## src/rtl/lsu_dm_master_pkg.sv

```systemverilog
// Shared definitions for the load/store initiator: access size codes,
// fault cause codes, FSM state encoding and the alignment check.
package lsu_dm_master_pkg;

    localparam logic [1:0] SZ_BYTE = 2'b00;
    localparam logic [1:0] SZ_HALF = 2'b01;
    localparam logic [1:0] SZ_WORD = 2'b10;
    localparam logic [1:0] SZ_RSVD = 2'b11;

    localparam logic [1:0] CAUSE_NONE     = 2'b00;
    localparam logic [1:0] CAUSE_MISALIGN = 2'b01;
    localparam logic [1:0] CAUSE_RANGE    = 2'b10;

    typedef enum logic [1:0] {
        ST_IDLE = 2'd0,
        ST_ACC1 = 2'd1,
        ST_ACC2 = 2'd2
    } lsu_state_e;

    // The reserved size code is reported as a misalignment.
    function automatic logic is_misaligned(input logic [1:0] size, input logic [1:0] a_lo);
        logic r;
        case (size)
            SZ_BYTE: r = 1'b0;
            SZ_HALF: r = a_lo[0];
            SZ_WORD: r = (a_lo != 2'b00);
            SZ_RSVD: r = 1'b1;
            default: r = 1'b1;
        endcase
        return r;
    endfunction

endpackage

```

## src/rtl/lsu_dm_master_load_fmt.sv

```systemverilog
// Load result formatter (combinational).
// Ports:
//   size_i     access size code
//   unsigned_i 1 = zero-extend byte/half results
//   lo_i       low byte captured in the first halfword access
//   dm_dout_i  DM read data of the final access
//   rdata_o    32-bit load result
module lsu_dm_master_load_fmt
    import lsu_dm_master_pkg::*;
(
    input  logic [1:0]  size_i,
    input  logic        unsigned_i,
    input  logic [7:0]  lo_i,
    input  logic [31:0] dm_dout_i,
    output logic [31:0] rdata_o
);

    logic [7:0] b;
    assign b = dm_dout_i[7:0];

    always_comb begin
        rdata_o = dm_dout_i;
        case (size_i)
            SZ_BYTE: rdata_o = unsigned_i ? {24'b0, b} : {{24{b[7]}}, b};
            // Second access of a halfword returns the high byte.
            SZ_HALF: rdata_o = unsigned_i ? {16'b0, b, lo_i} : {{16{b[7]}}, b, lo_i};
            default: rdata_o = dm_dout_i;
        endcase
    end

endmodule

```

## src/rtl/lsu_dm_master.sv

```systemverilog
// Load/store initiator between the CPU MEM stage and the byte/word data memory.
// Accepts one request per handshake in IDLE, checks range and alignment,
// drives the DM port for one (byte/word) or two (halfword) cycles and returns
// an extended load result or a store completion pulse.
// Ports:
//   clk, clr_n                 clock, async active-low reset
//   req_*                      request handshake and payload
//   rsp_valid, rsp_rdata       completion pulse and held load result
//   fault, fault_cause         rejection pulse and held cause
//   dm_addr/dm_din/dm_wr/dm_byte/dm_dout   data memory port
module lsu_dm_master
    import lsu_dm_master_pkg::*;
#(
    parameter int DM_AW = 12
) (
    input  logic        clk,
    input  logic        clr_n,
    input  logic        req_valid,
    output logic        req_ready,
    input  logic        req_store,
    input  logic [1:0]  req_size,
    input  logic        req_unsigned,
    input  logic [31:0] req_addr,
    input  logic [31:0] req_wdata,
    output logic        rsp_valid,
    output logic [31:0] rsp_rdata,
    output logic        fault,
    output logic [1:0]  fault_cause,
    output logic [31:0] dm_addr,
    output logic [31:0] dm_din,
    output logic        dm_wr,
    output logic        dm_byte,
    input  logic [31:0] dm_dout
);

    lsu_state_e  state_q;
    logic        store_q;
    logic [1:0]  size_q;
    logic        uns_q;
    logic [7:0]  whi_q;
    logic [7:0]  lo_q;
    logic        rsp_valid_q;
    logic [31:0] rsp_rdata_q;
    logic        fault_q;
    logic [1:0]  fault_cause_q;
    logic [31:0] dm_addr_q;
    logic [31:0] dm_din_q;
    logic        dm_wr_q;
    logic        dm_byte_q;
    logic [31:0] fmt_rdata;
    logic        out_of_range;

    assign out_of_range = |req_addr[31:DM_AW];

    lsu_dm_master_load_fmt u_fmt (
        .size_i     (size_q),
        .unsigned_i (uns_q),
        .lo_i       (lo_q),
        .dm_dout_i  (dm_dout),
        .rdata_o    (fmt_rdata)
    );

    always_ff @(posedge clk or negedge clr_n) begin
        if (!clr_n) begin
            state_q       <= ST_IDLE;
            store_q       <= 1'b0;
            size_q        <= SZ_BYTE;
            uns_q         <= 1'b0;
            whi_q         <= 8'h00;
            lo_q          <= 8'h00;
            rsp_valid_q   <= 1'b0;
            rsp_rdata_q   <= 32'h0;
            fault_q       <= 1'b0;
            fault_cause_q <= CAUSE_NONE;
            dm_addr_q     <= 32'h0;
            dm_din_q      <= 32'h0;
            dm_wr_q       <= 1'b0;
            dm_byte_q     <= 1'b0;
        end else begin
            rsp_valid_q <= 1'b0;
            fault_q     <= 1'b0;
            case (state_q)
                ST_IDLE: begin
                    dm_wr_q   <= 1'b0;
                    dm_byte_q <= 1'b0;
                    if (req_valid) begin
                        if (out_of_range) begin
                            fault_q       <= 1'b1;
                            fault_cause_q <= CAUSE_RANGE;
                        end else if (is_misaligned(req_size, req_addr[1:0])) begin
                            fault_q       <= 1'b1;
                            fault_cause_q <= CAUSE_MISALIGN;
                        end else begin
                            store_q   <= req_store;
                            size_q    <= req_size;
                            uns_q     <= req_unsigned;
                            whi_q     <= req_wdata[15:8];
                            // DM port is set up here so it is registered during ACC1.
                            dm_addr_q <= req_addr;
                            dm_din_q  <= req_wdata;
                            dm_wr_q   <= req_store;
                            dm_byte_q <= (req_size != SZ_WORD);
                            state_q   <= ST_ACC1;
                        end
                    end
                end
                ST_ACC1: begin
                    if (size_q == SZ_HALF) begin
                        lo_q      <= dm_dout[7:0];
                        dm_addr_q <= dm_addr_q + 32'd1;
                        dm_din_q  <= {24'b0, whi_q};
                        dm_wr_q   <= store_q;
                        dm_byte_q <= 1'b1;
                        state_q   <= ST_ACC2;
                    end else begin
                        rsp_valid_q <= 1'b1;
                        if (!store_q) rsp_rdata_q <= fmt_rdata;
                        dm_wr_q   <= 1'b0;
                        dm_byte_q <= 1'b0;
                        state_q   <= ST_IDLE;
                    end
                end
                ST_ACC2: begin
                    rsp_valid_q <= 1'b1;
                    if (!store_q) rsp_rdata_q <= fmt_rdata;
                    dm_wr_q   <= 1'b0;
                    dm_byte_q <= 1'b0;
                    state_q   <= ST_IDLE;
                end
                default: begin
                    dm_wr_q   <= 1'b0;
                    dm_byte_q <= 1'b0;
                    state_q   <= ST_IDLE;
                end
            endcase
        end
    end

    assign req_ready   = (state_q == ST_IDLE);
    assign rsp_valid   = rsp_valid_q;
    assign rsp_rdata   = rsp_rdata_q;
    assign fault       = fault_q;
    assign fault_cause = fault_cause_q;
    assign dm_addr     = dm_addr_q;
    assign dm_din      = dm_din_q;
    assign dm_wr       = dm_wr_q;
    assign dm_byte     = dm_byte_q;

endmodule

```

## config.mk

```make
export PLATFORM = asap7
export DESIGN_NAME = lsu_dm_master
export DESIGN_NICKNAME = d
export VERILOG_FILES = /design/src/rtl/lsu_dm_master_pkg.sv /design/src/rtl/lsu_dm_master_load_fmt.sv /design/src/rtl/lsu_dm_master.sv
export SDC_FILE = /design/constraint.sdc
export NUM_CORES = 1
export LEC_CHECK = 0
export ABC_AREA = 0
export BUFFER_PORTS_ARGS = -buffer_cell BUFx2_ASAP7_75t_R
export CELL_PAD_IN_SITES_DETAIL_PLACEMENT = 1
export CELL_PAD_IN_SITES_GLOBAL_PLACEMENT = 1
export CORE_UTILIZATION = 36
export CORNER = WC
export DETAILED_ROUTE_END_ITERATION = 16
export GPL_TIMING_DRIVEN = 0
export PLACE_DENSITY_LB_ADDON = 0.3
export SETUP_SLACK_MARGIN = 5.0
export SYNTH_ARGS = -nofsm -noshare
export SYNTH_HDL_FRONTEND = slang
export SYNTH_SLANG_ARGS = --single-unit
```

## constraint.sdc

```tcl
# times in ps, capacitances in fF
create_clock -name clk -period 990 [get_ports clk]
set_input_delay 99 -clock clk [delete_from_list [all_inputs] [get_ports clk]]
set_output_delay 99 -clock clk [all_outputs]
set_load 10 [all_outputs]
```

## asap7_excerpts/config.mk

```make
# Some lines of asap7/config.mk
# A value set with ?= is a default, which the design's own settings replace.
export DONT_USE_CELLS          = *x1p*_ASAP7* *xp*_ASAP7*
export DONT_USE_CELLS          += SDF* ICG*
export PLACE_DENSITY ?= 0.60
export MIN_ROUTING_LAYER       ?= M2
export MIN_CLK_ROUTING_LAYER   ?= M4
export MAX_ROUTING_LAYER       ?= M7
```

## asap7_excerpts/tech.lef

```lef
# Some lines of asap7/lef/asap7_tech_1x_201209.lef
LAYER M2
  TYPE ROUTING ;
  DIRECTION HORIZONTAL ;
  WIDTH 0.018 ;
  PITCH 0.045 0.036 ;
END M2
LAYER M3
  TYPE ROUTING ;
  DIRECTION VERTICAL ;
  PITCH 0.036 ;
  WIDTH 0.018 ;
END M3
LAYER M4
  TYPE ROUTING ;
  DIRECTION HORIZONTAL ;
  PITCH 0.048 ;
  WIDTH 0.024 ;
END M4
LAYER M5
  TYPE ROUTING ;
  DIRECTION VERTICAL ;
  PITCH 0.048 ;
  WIDTH 0.024 ;
END M5
LAYER M6
  TYPE ROUTING ;
  DIRECTION HORIZONTAL ;
  PITCH 0.064 ;
  WIDTH 0.032 ;
END M6
LAYER M7
  TYPE ROUTING ;
  DIRECTION VERTICAL ;
  PITCH 0.064 ;
  WIDTH 0.032 ;
  TYPE ROUTING ;
  DIRECTION VERTICAL ;
END M7
# Some lines of asap7/lef/asap7sc7p5t_28_R_1x_220121a.lef
SITE asap7sc7p5t
  CLASS CORE ;
  SIZE 0.054 BY 0.270 ;
END asap7sc7p5t
```

## asap7_excerpts/setRC.tcl

```tcl
# Some lines of asap7/setRC.tcl
# kohm/um and fF/um, for estimates until the routed wires are extracted.
set_layer_rc -layer M2 -resistance 4.62311E-02 -capacitance 1.84542E-01
set_layer_rc -layer M3 -resistance 3.63251E-02 -capacitance 1.53955E-01
set_layer_rc -layer M4 -resistance 2.03083E-02 -capacitance 1.89434E-01
set_layer_rc -layer M5 -resistance 1.93005E-02 -capacitance 1.71593E-01
set_layer_rc -layer M6 -resistance 1.18619E-02 -capacitance 1.76146E-01
set_layer_rc -layer M7 -resistance 1.25311E-02 -capacitance 1.47030E-01
set_wire_rc -signal -resistance 3.23151E-02 -capacitance 1.73323E-01
set_wire_rc -clock -resistance 5.13971E-02 -capacitance 1.44549E-01
```

## asap7_excerpts/cells.lib

```liberty
/* Excerpt of the cell library that the flow read, with its values unchanged. It holds, for a
   selection of cell families, the type with the most instances after synthesis. Some cells of the
   worst setup path after layout are included. Delay tables are given for some arcs of that path.
   Where several tables fit an arc's edges, the slowest sets its delay; tables that set no delay on
   this path are left out. Further tables are examples, with their first few index points only. All
   files have the units and conditions of the first. Everything else is left out. */
/* asap7/lib/NLDM/asap7sc7p5t_INVBUF_RVT_SS_nldm_220122.lib.gz */
library (asap7sc7p5t_INVBUF_RVT_SS_nldm_211120) {
  delay_model : table_lookup;
  capacitive_load_unit (1,ff);
  leakage_power_unit : "1pW";
  time_unit : "1ps";
  voltage_unit : "1V";
  nom_temperature : 100;
  nom_voltage : 0.63;
  operating_conditions (PVT_0P63V_100C) {
    process : 1;
    temperature : 100;
    voltage : 0.63;
  }
  lu_table_template (delay_template_7x7_x1) {
    variable_1 : input_net_transition;
    variable_2 : total_output_net_capacitance;
  }
  cell (BUFx2_ASAP7_75t_R) {
    area : 0.0729;
    pin (Y) {
      direction : output;
      function : "A";
      max_capacitance : 92.16;
      timing () {
        related_pin : "A";
        timing_sense : positive_unate;
        timing_type : combinational;
        cell_fall (delay_template_7x7_x1) {
          index_1 ("5, 10, 20, 40, 80, 160, 320");
          index_2 ("1.44, 2.88, 5.76, 11.52, 23.04, 46.08, 92.16");
          values ( \
            "27.6902, 32.3373, 40.2369, 54.6986, 82.7959, 138.678, 250.223", \
            "29.3422, 33.9744, 41.8852, 56.3616, 84.4575, 140.361, 251.908", \
            "32.9584, 37.607, 45.5072, 60.0092, 88.1342, 144.035, 255.588", \
            "39.9892, 44.6455, 52.5143, 66.8659, 94.9252, 150.788, 262.339", \
            "51.0861, 56.051, 64.2226, 78.8034, 106.827, 162.144, 273.686", \
            "65.5947, 71.0918, 79.6918, 94.6481, 122.853, 178.479, 288.892", \
            "84.2326, 90.3932, 99.7744, 115.247, 143.56, 199.475, 310.949" \
          );
        }
      }
    }
    pin (A) {
      direction : input;
      capacitance : 0.5065;
      rise_capacitance : 0.5065;
      fall_capacitance : 0.506375;
    }
  }
  cell (INVx1_ASAP7_75t_R) {
    area : 0.04374;
    leakage_power () {
      value : 707.158;
    }
    pin (Y) {
      direction : output;
      function : "!A";
      max_capacitance : 46.08;
    }
    pin (A) {
      direction : input;
      capacitance : 0.578766;
      rise_capacitance : 0.578766;
      fall_capacitance : 0.578112;
    }
  }
}
/* asap7/lib/NLDM/asap7sc7p5t_OA_RVT_SS_nldm_211120.lib.gz */
library (asap7sc7p5t_OA_RVT_SS_nldm_211120) {
  lu_table_template (delay_template_7x7_x1) {
    variable_1 : input_net_transition;
    variable_2 : total_output_net_capacitance;
  }
  power_lut_template (power_template_7x7_x1) {
    variable_1 : input_transition_time;
    variable_2 : total_output_net_capacitance;
  }
  cell (OA21x2_ASAP7_75t_R) {
    area : 0.10206;
    leakage_power () {
      value : 2495.68;
    }
    pin (Y) {
      direction : output;
      function : "(A1 * B) + (A2 * B)";
      max_capacitance : 92.16;
      timing () {
        related_pin : "B";
        timing_sense : positive_unate;
        timing_type : combinational;
        when : "(A1 * !A2)";
        cell_rise (delay_template_7x7_x1) {
          index_1 ("5, 10, 20, 40, 80, 160, 320");
          index_2 ("1.44, 2.88, 5.76, 11.52, 23.04, 46.08, 92.16");
          values ( \
            "31.3748, 37.1879, 47.3201, 66.2706, 103.404, 177.302, 324.842", \
            "32.7354, 38.5181, 48.6489, 67.6206, 104.745, 178.646, 326.18", \
            "35.238, 41.0318, 51.1656, 70.1338, 107.277, 181.18, 328.713", \
            "40.1875, 45.9779, 56.11, 75.0625, 112.223, 186.125, 333.661", \
            "48.4416, 54.4008, 64.7197, 83.7389, 120.904, 194.813, 342.381", \
            "60.4605, 66.692, 77.1917, 96.3661, 133.995, 207.638, 355.171", \
            "77.876, 84.6309, 95.6108, 115.022, 152.373, 226.569, 374.313" \
          );
        }
      }
      internal_power () {
        related_pin : "B";
        when : "(!A1 * A2)";
        rise_power (power_template_7x7_x1) {
          index_1 ("5, 10, 20");
          index_2 ("1.44, 2.88, 5.76");
          values ( \
            "0.137654, 0.143701, 0.149335", \
            "0.135728, 0.141562, 0.147293", \
            "0.132475, 0.137758, 0.143481" \
          );
        }
      }
    }
    pin (A1) {
      direction : input;
      capacitance : 0.513005;
      rise_capacitance : 0.508331;
      fall_capacitance : 0.513005;
    }
    pin (A2) {
      direction : input;
      capacitance : 0.542924;
      rise_capacitance : 0.542924;
      fall_capacitance : 0.542145;
    }
    pin (B) {
      direction : input;
      capacitance : 0.531608;
      rise_capacitance : 0.531608;
      fall_capacitance : 0.525547;
    }
  }
}
/* asap7/lib/NLDM/asap7sc7p5t_SEQ_RVT_SS_nldm_220123.lib */
library (asap7sc7p5t_SEQ_RVT_SS_nldm_220123) {
  lu_table_template (delay_template_7x7) {
    variable_1 : input_net_transition;
    variable_2 : total_output_net_capacitance;
  }
  power_lut_template (passive_power_template_7x1) {
    variable_1 : input_transition_time;
  }
  cell (DFFASRHQNx1_ASAP7_75t_R) {
    area : 0.37908;
    leakage_power () {
      value : 4004.39;
    }
    pin (QN) {
      direction : output;
      function : "IQN";
      max_capacitance : 46.08;
      timing () {
        related_pin : "CLK";
        timing_sense : non_unate;
        timing_type : rising_edge;
        cell_rise (delay_template_7x7) {
          index_1 ("5, 10, 20, 40, 80, 160, 320");
          index_2 ("0.72, 1.44, 2.88, 5.76, 11.52, 23.04, 46.08");
          values ( \
            "75.4111, 83.5419, 97.0244, 119.339, 158.132, 232.379, 380.235", \
            "77.2531, 85.3986, 98.8772, 121.191, 159.987, 234.236, 382.081", \
            "80.9714, 89.1247, 102.605, 124.919, 163.711, 237.961, 385.814", \
            "87.9139, 96.0466, 109.524, 131.846, 170.7, 245.036, 392.446", \
            "98.813, 106.946, 120.426, 142.748, 181.592, 255.913, 403.476", \
            "114.235, 122.371, 135.837, 158.144, 196.988, 271.286, 418.959", \
            "135.732, 143.872, 157.338, 179.663, 218.5, 292.651, 440.443" \
          );
        }
      }
    }
    pin (CLK) {
      direction : input;
      capacitance : 0.433982;
      rise_capacitance : 0.433982;
      fall_capacitance : 0.433396;
      internal_power () {
        when : "(!D * !RESETN * !SETN * !QN)";
        rise_power (passive_power_template_7x1) {
          index_1 ("5, 10");
          values ( \
            "0.212268, 0.210696" \
          );
        }
      }
    }
    pin (D) {
      direction : input;
      capacitance : 0.527811;
      rise_capacitance : 0.527811;
      fall_capacitance : 0.521693;
    }
    pin (RESETN) {
      direction : input;
      capacitance : 0.704025;
      rise_capacitance : 0.704025;
      fall_capacitance : 0.701066;
    }
    pin (SETN) {
      direction : input;
      capacitance : 1.02641;
      rise_capacitance : 1.02641;
      fall_capacitance : 1.0259;
    }
    ff (IQN,IQNN) {
      clear : "!SETN";
      clocked_on : "CLK";
      next_state : "!D";
      preset : "!RESETN";
    }
  }
}
/* asap7/lib/NLDM/asap7sc7p5t_SIMPLE_RVT_SS_nldm_211120.lib.gz */
library (asap7sc7p5t_SIMPLE_RVT_SS_nldm_211120) {
  cell (NAND2x1_ASAP7_75t_R) {
    area : 0.08748;
    leakage_power () {
      value : 1019.9;
    }
    pin (Y) {
      direction : output;
      function : "(!A) + (!B)";
      max_capacitance : 46.08;
    }
    pin (A) {
      direction : input;
      capacitance : 0.924899;
      rise_capacitance : 0.924899;
      fall_capacitance : 0.89242;
    }
    pin (B) {
      direction : input;
      capacitance : 0.924444;
      rise_capacitance : 0.924352;
      fall_capacitance : 0.924444;
    }
  }
}
```

The excerpt's cells in the synthesized netlist
cells by type
  cell              number  area of all instances (um2)
  DFFASRHQNx1       124     47.006
  INVx1             108     4.724
  OA21x2            55      5.613
  NAND2x1           55      4.811
  BUFx2             35      2.552
  other types (28)  262     27.585
  all cells         639     92.291

Cell delays on the worst setup path of the routed design
Extracted parasitics: loads include the wires, and delays are computed at the effective capacitance, not at the whole load.

launch
  path kind = reg2reg
  launch clock arrival = 121.9 ps

arc by arc
  cell         timing arc  edge in and out  input wire delay (ps)  input transition (ps)  fanout  output load (fF)  cell delay (ps)  arrival at the output (ps)
  DFFASRHQNx1  CLK->QN     rise->rise       0.0                    22.4                   6       4.13              113.0            234.9
  INVx1        A->Y        rise->fall       0.4                    81.4                   8       5.38              59.0             294.2
  OR4x1        A->Y        fall->fall       0.5                    71.5                   1       0.67              64.7             359.3
  BUFx2        A->Y        fall->fall       0.0                    22.4                   9       7.92              51.0             410.4
  OA21x2       B->Y        fall->fall       0.8                    49.2                   3       1.70              40.4             451.6
  BUFx2        A->Y        fall->fall       0.1                    20.7                   10      8.22              51.4             503.1
  BUFx2        A->Y        fall->fall       0.3                    50.3                   10      9.02              62.9             566.4
  OAI21x1      A1->Y       fall->rise       0.8                    55.3                   1       0.65              27.0             594.2
  OA21x2       B->Y        rise->rise       0.1                    31.7                   1       0.66              35.0             629.2

at the end point
  arrival = 629.3 ps
  required time = 1078.9 ps
  setup slack = 449.6 ps

==> results.py <==
metrics = {
    "synth": {
        "netlist_area_um2": 92.3,
        "yosysSeqAreaShare_pct": 50.9,
        "synthCells": 639,
        "async_reset_ff_share_pct": 100,
        "yosysWarningCount": 1,
        "synthTopCellsByArea": "DFFASRHQNx1 51%, OA21x2 6.1%, NAND2x1 5.2%, AO21x1 5.1%, INVx1 5.1%",
        "avgSynthCellArea_um2": 0.144,
        "synth_seq_cells": 124,
        "synth_top_area_share_pct": 50.9,
        "synth-compound-area-share_pct": 25.2,
        "yosys_most_used_dff": "DFFASRHQNx1",
        "synth_xor_area_share_pct": 0,
        "synth-simple-area-share_pct": 15.5,
        "synthAdderAreaFrac_pct": 0,
        "synth_cell_type_count": 33,
        "synth_comb_area_leader": "compound AO/OA/AOI/OAI gates",
        "synth_top_area_cell": "DFFASRHQNx1",
    },
    "global_route": {
        "gr-total-overflow": 0,
        "grt_pass1_vias": 7088,
        "grt_max_degree": 51,
        "grt_use_total_pct": 8.97,
        "grt_pass1_wl_um": 3690,
    },
    "clock_network": {
        "postCtsSetupBuffers": 0,
        "clk_pin_slew_ps": 24,
        "root_buffer": "BUFx4",
        "numCtsBuffers": 17,
        "cts_buffer_depth": 2,
        "clk_latency_ps": 124,
        "cts.sinks": 124,
        "cts_tree": "built",
        "cts_max_level": 4,
    },
    "run_status": {
        "status": "finished, final reports clean",
    },
    "sta": {
        "tns_ps": 0,
        "rsz0062_at_grt": "no",
        "report.final.slew_viol_count": 0,
        "finClkSkew_ps": 9.28,
        "finalCritPeriodShare_pct": 54.6,
        "tightest_slew_ps": 153,
        "fmax_mhz": 1850,
        "max-slew-margin-rel_pct": 52.1,
        "min_period_ps": 540,
        "holdWs_ps": 7.15,
        "finalHoldViolCount": 0,
        "finalSetupViolations": 0,
    },
    "pwr": {
        "p_switching_uw": 63.8,
        "ir_worst_vdd_uv": 666,
        "clkPwrFrac_pct": 59.3,
        "p_leak_uw": 1.49,
        "p_seq_share_pct": 32.8,
        "p_int_uw": 153,
        "swShare_pct": 29.3,
        "p_per_area_nw_per_um2": 1760,
        "pwr-share-comb_pct": 7.9,
    },
    "routing": {
        "drtPass1Iterations": 4,
        "drtIter0Drc": 131,
        "ant_nets": 0,
        "wire_per_inst_um": 2.11,
        "route.detailed.drc": 0,
        "totalWireLength_um": 2400,
        "vias": 7255,
        "viasPerCell": 6.39,
    },
    "final_layout": {
        "mostFrequentLayoutCell": "BUFx2",
        "drive_above_1_share_pct": 38.0,
        "final_cell_mix": "256 x BUFx2, 124 x DFFASRHQNx1, 124 x TIEHIx1",
        "final_net_count": 1108,
        "area_growth_pct": 34.5,
        "diodes": 0,
    },
    "place": {
        "place_congestion": 0.525,
        "post-dp-hpwl_um": 1850,
        "numPortBuffers": 205,
    },
    "floorplan": {
        "fp.dieW_um": 18.0,
        "coreArea_um2": 255,
        "rows": 59,
        "start_util_pct": 36.2,
        "die-area_um2": 324,
        "die_y_um": 18.0,
        "ios": 206,
    },
    "setup_path": {
        "path_class": "reg2reg",
        "slowest_delay_ps": 113,
        "cp_max_fo": 10,
        "rr_endpoint": "dm_addr[2]",
        "crit_required_ps": 1079,
        "cp-endpoint": "dm_addr[2]",
        "worstReg2RegStart": "size_q[1]",
        "reg2regPathDepth": 8,
        "cp-start-kind": "flop",
        "crit_chain": "INVx1 -> OR4x1 -> BUFx2 -> OA21x2 -> BUFx2 -> BUFx2 -> OAI21x1 -> OA21x2",
        "critical_path.startpoint": "size_q[1]",
        "crit_arrival_ps": 629,
        "slowest_stage": "DFFASRHQNx1",
        "r2r_setup_slack_ps": 450,
        "crit_top_cell": "BUFx2",
        "end_kind": "flop",
    },
    "hold_path": {
        "min_path_type": "in2reg",
    },
    "job": {
        "maxCapViolCount": 0,
    },
}
-- what timing repair did --
| action | 4_1_cts | 5_1_grt |
|---|---|---|
| resized for setup | 0 | 0 |
| hold buffers | 1 | 16 |
| hold endpoints to repair | 38 | 23 |
-- cell usage after synthesis, drive strengths merged (15+ instances only) --
cell type and number:
NAND2 55, OAI21 31, NOR2 25, AO21 54
DFFASRHQN 124, AOI21 21, AO22 17, OR4 15
BUF 39, OR3 24, OA21 55, INV 109
-- power by group through the flow --
stage	Clock [uW]	Combinational [uW]	Sequential, uW
final	129	17.3	71.5
after global placement	0	15.4	73.5
after floorplan	0	6.41	73.3
after global routing	135	18.5	71.5
after CTS	131	16.5	71.5
after detailed placement	0	16.4	73.3
-- worst min-delay path by stage --
stage	from	to	slack, ps	cells past startpoint
2_1_floorplan	clr_n	dm_addr[0]	71	0
3_3_place_gp	fault_cause[1]	fault_cause[1]	83	1
3_5_place_dp	fault_cause[1]	fault_cause[1]	83	1
4_1_cts	clr_n	rsp_rdata[3]	0.007	2
5_1_grt	req_addr[5]	dm_addr[5]	0.5	3
6_report	req_addr[8]	dm_addr[8]	7	3
-- layer usage --
| layer | track usage [%] | up-vias | share of wire [%] | routed length (um) |
|---|---|---|---|---|
| M4 | 3.30 | 119 | 9.1 | 217 |
| M5 | 2.65 | 0 | 4.1 | 98 |
| M6 | 0 | 0 | 0 | 0 |
| M3 | 17.6 | 402 | 47 | 1130 |
| M2 | 20.6 | 3989 | 40 | 953 |
| M1 | - | 2745 | - | - |
| M7 | 0 | - | 0 | 0 |
-- flip-flops by register name (all words and copies together) (netlist names), 2 cells and up --
register     flops
lo_q             8
dm_addr         32
size_q           2
state_q          2
whi_q            8
fault_cause      2
rsp_rdata       32
dm_din          32
-- kinds of logic after synthesis --
family	count (synthesis)
buf+inv	148
other cells	1
simple gates	155
flops	124
compound gates	211
-- worst max-delay path: cells and delay by family, from the launching register on --
family / cells / cell delay [ps]
DFF: 1 / 113
AOI/OAI and AO/OA: 3 / 102
buffers and inverters: 4 / 224
and+or+nand+nor: 1 / 65
-- layout make-up --
| class | count | area [um^2] |
|---|---|---|
| plain buffers | 39 | 2.90 |
| well taps | 118 | 3.44 |
| inverters | 109 | 4.78 |
| tie cells | 124 | 5.42 |
| clock inverters | 11 | 1.78 |
| fillers | 1784 | 131 |
| clock buffers | 21 | 4.18 |
| repair buffers | 224 | 17.0 |
| multi-input cells | 366 | 37.6 |
| flip-flops and latches | 124 | 47.0 |
-- stage by stage --
stage	setup slack [ps]	util (%)	instances	cell area (um^2)	total power, uW
after floorplan	506	-	762	97.7	79.7
final	450	48.7	1136	124	218
after CTS	444	48.3	1120	123	219
after detailed placement	437	45.9	1087	117	89.7
after global placement	438	45.6	1085	116	88.9
after global routing	425	48.7	1136	124	225
No activity file was read; power rests on OpenSTA's default activity.
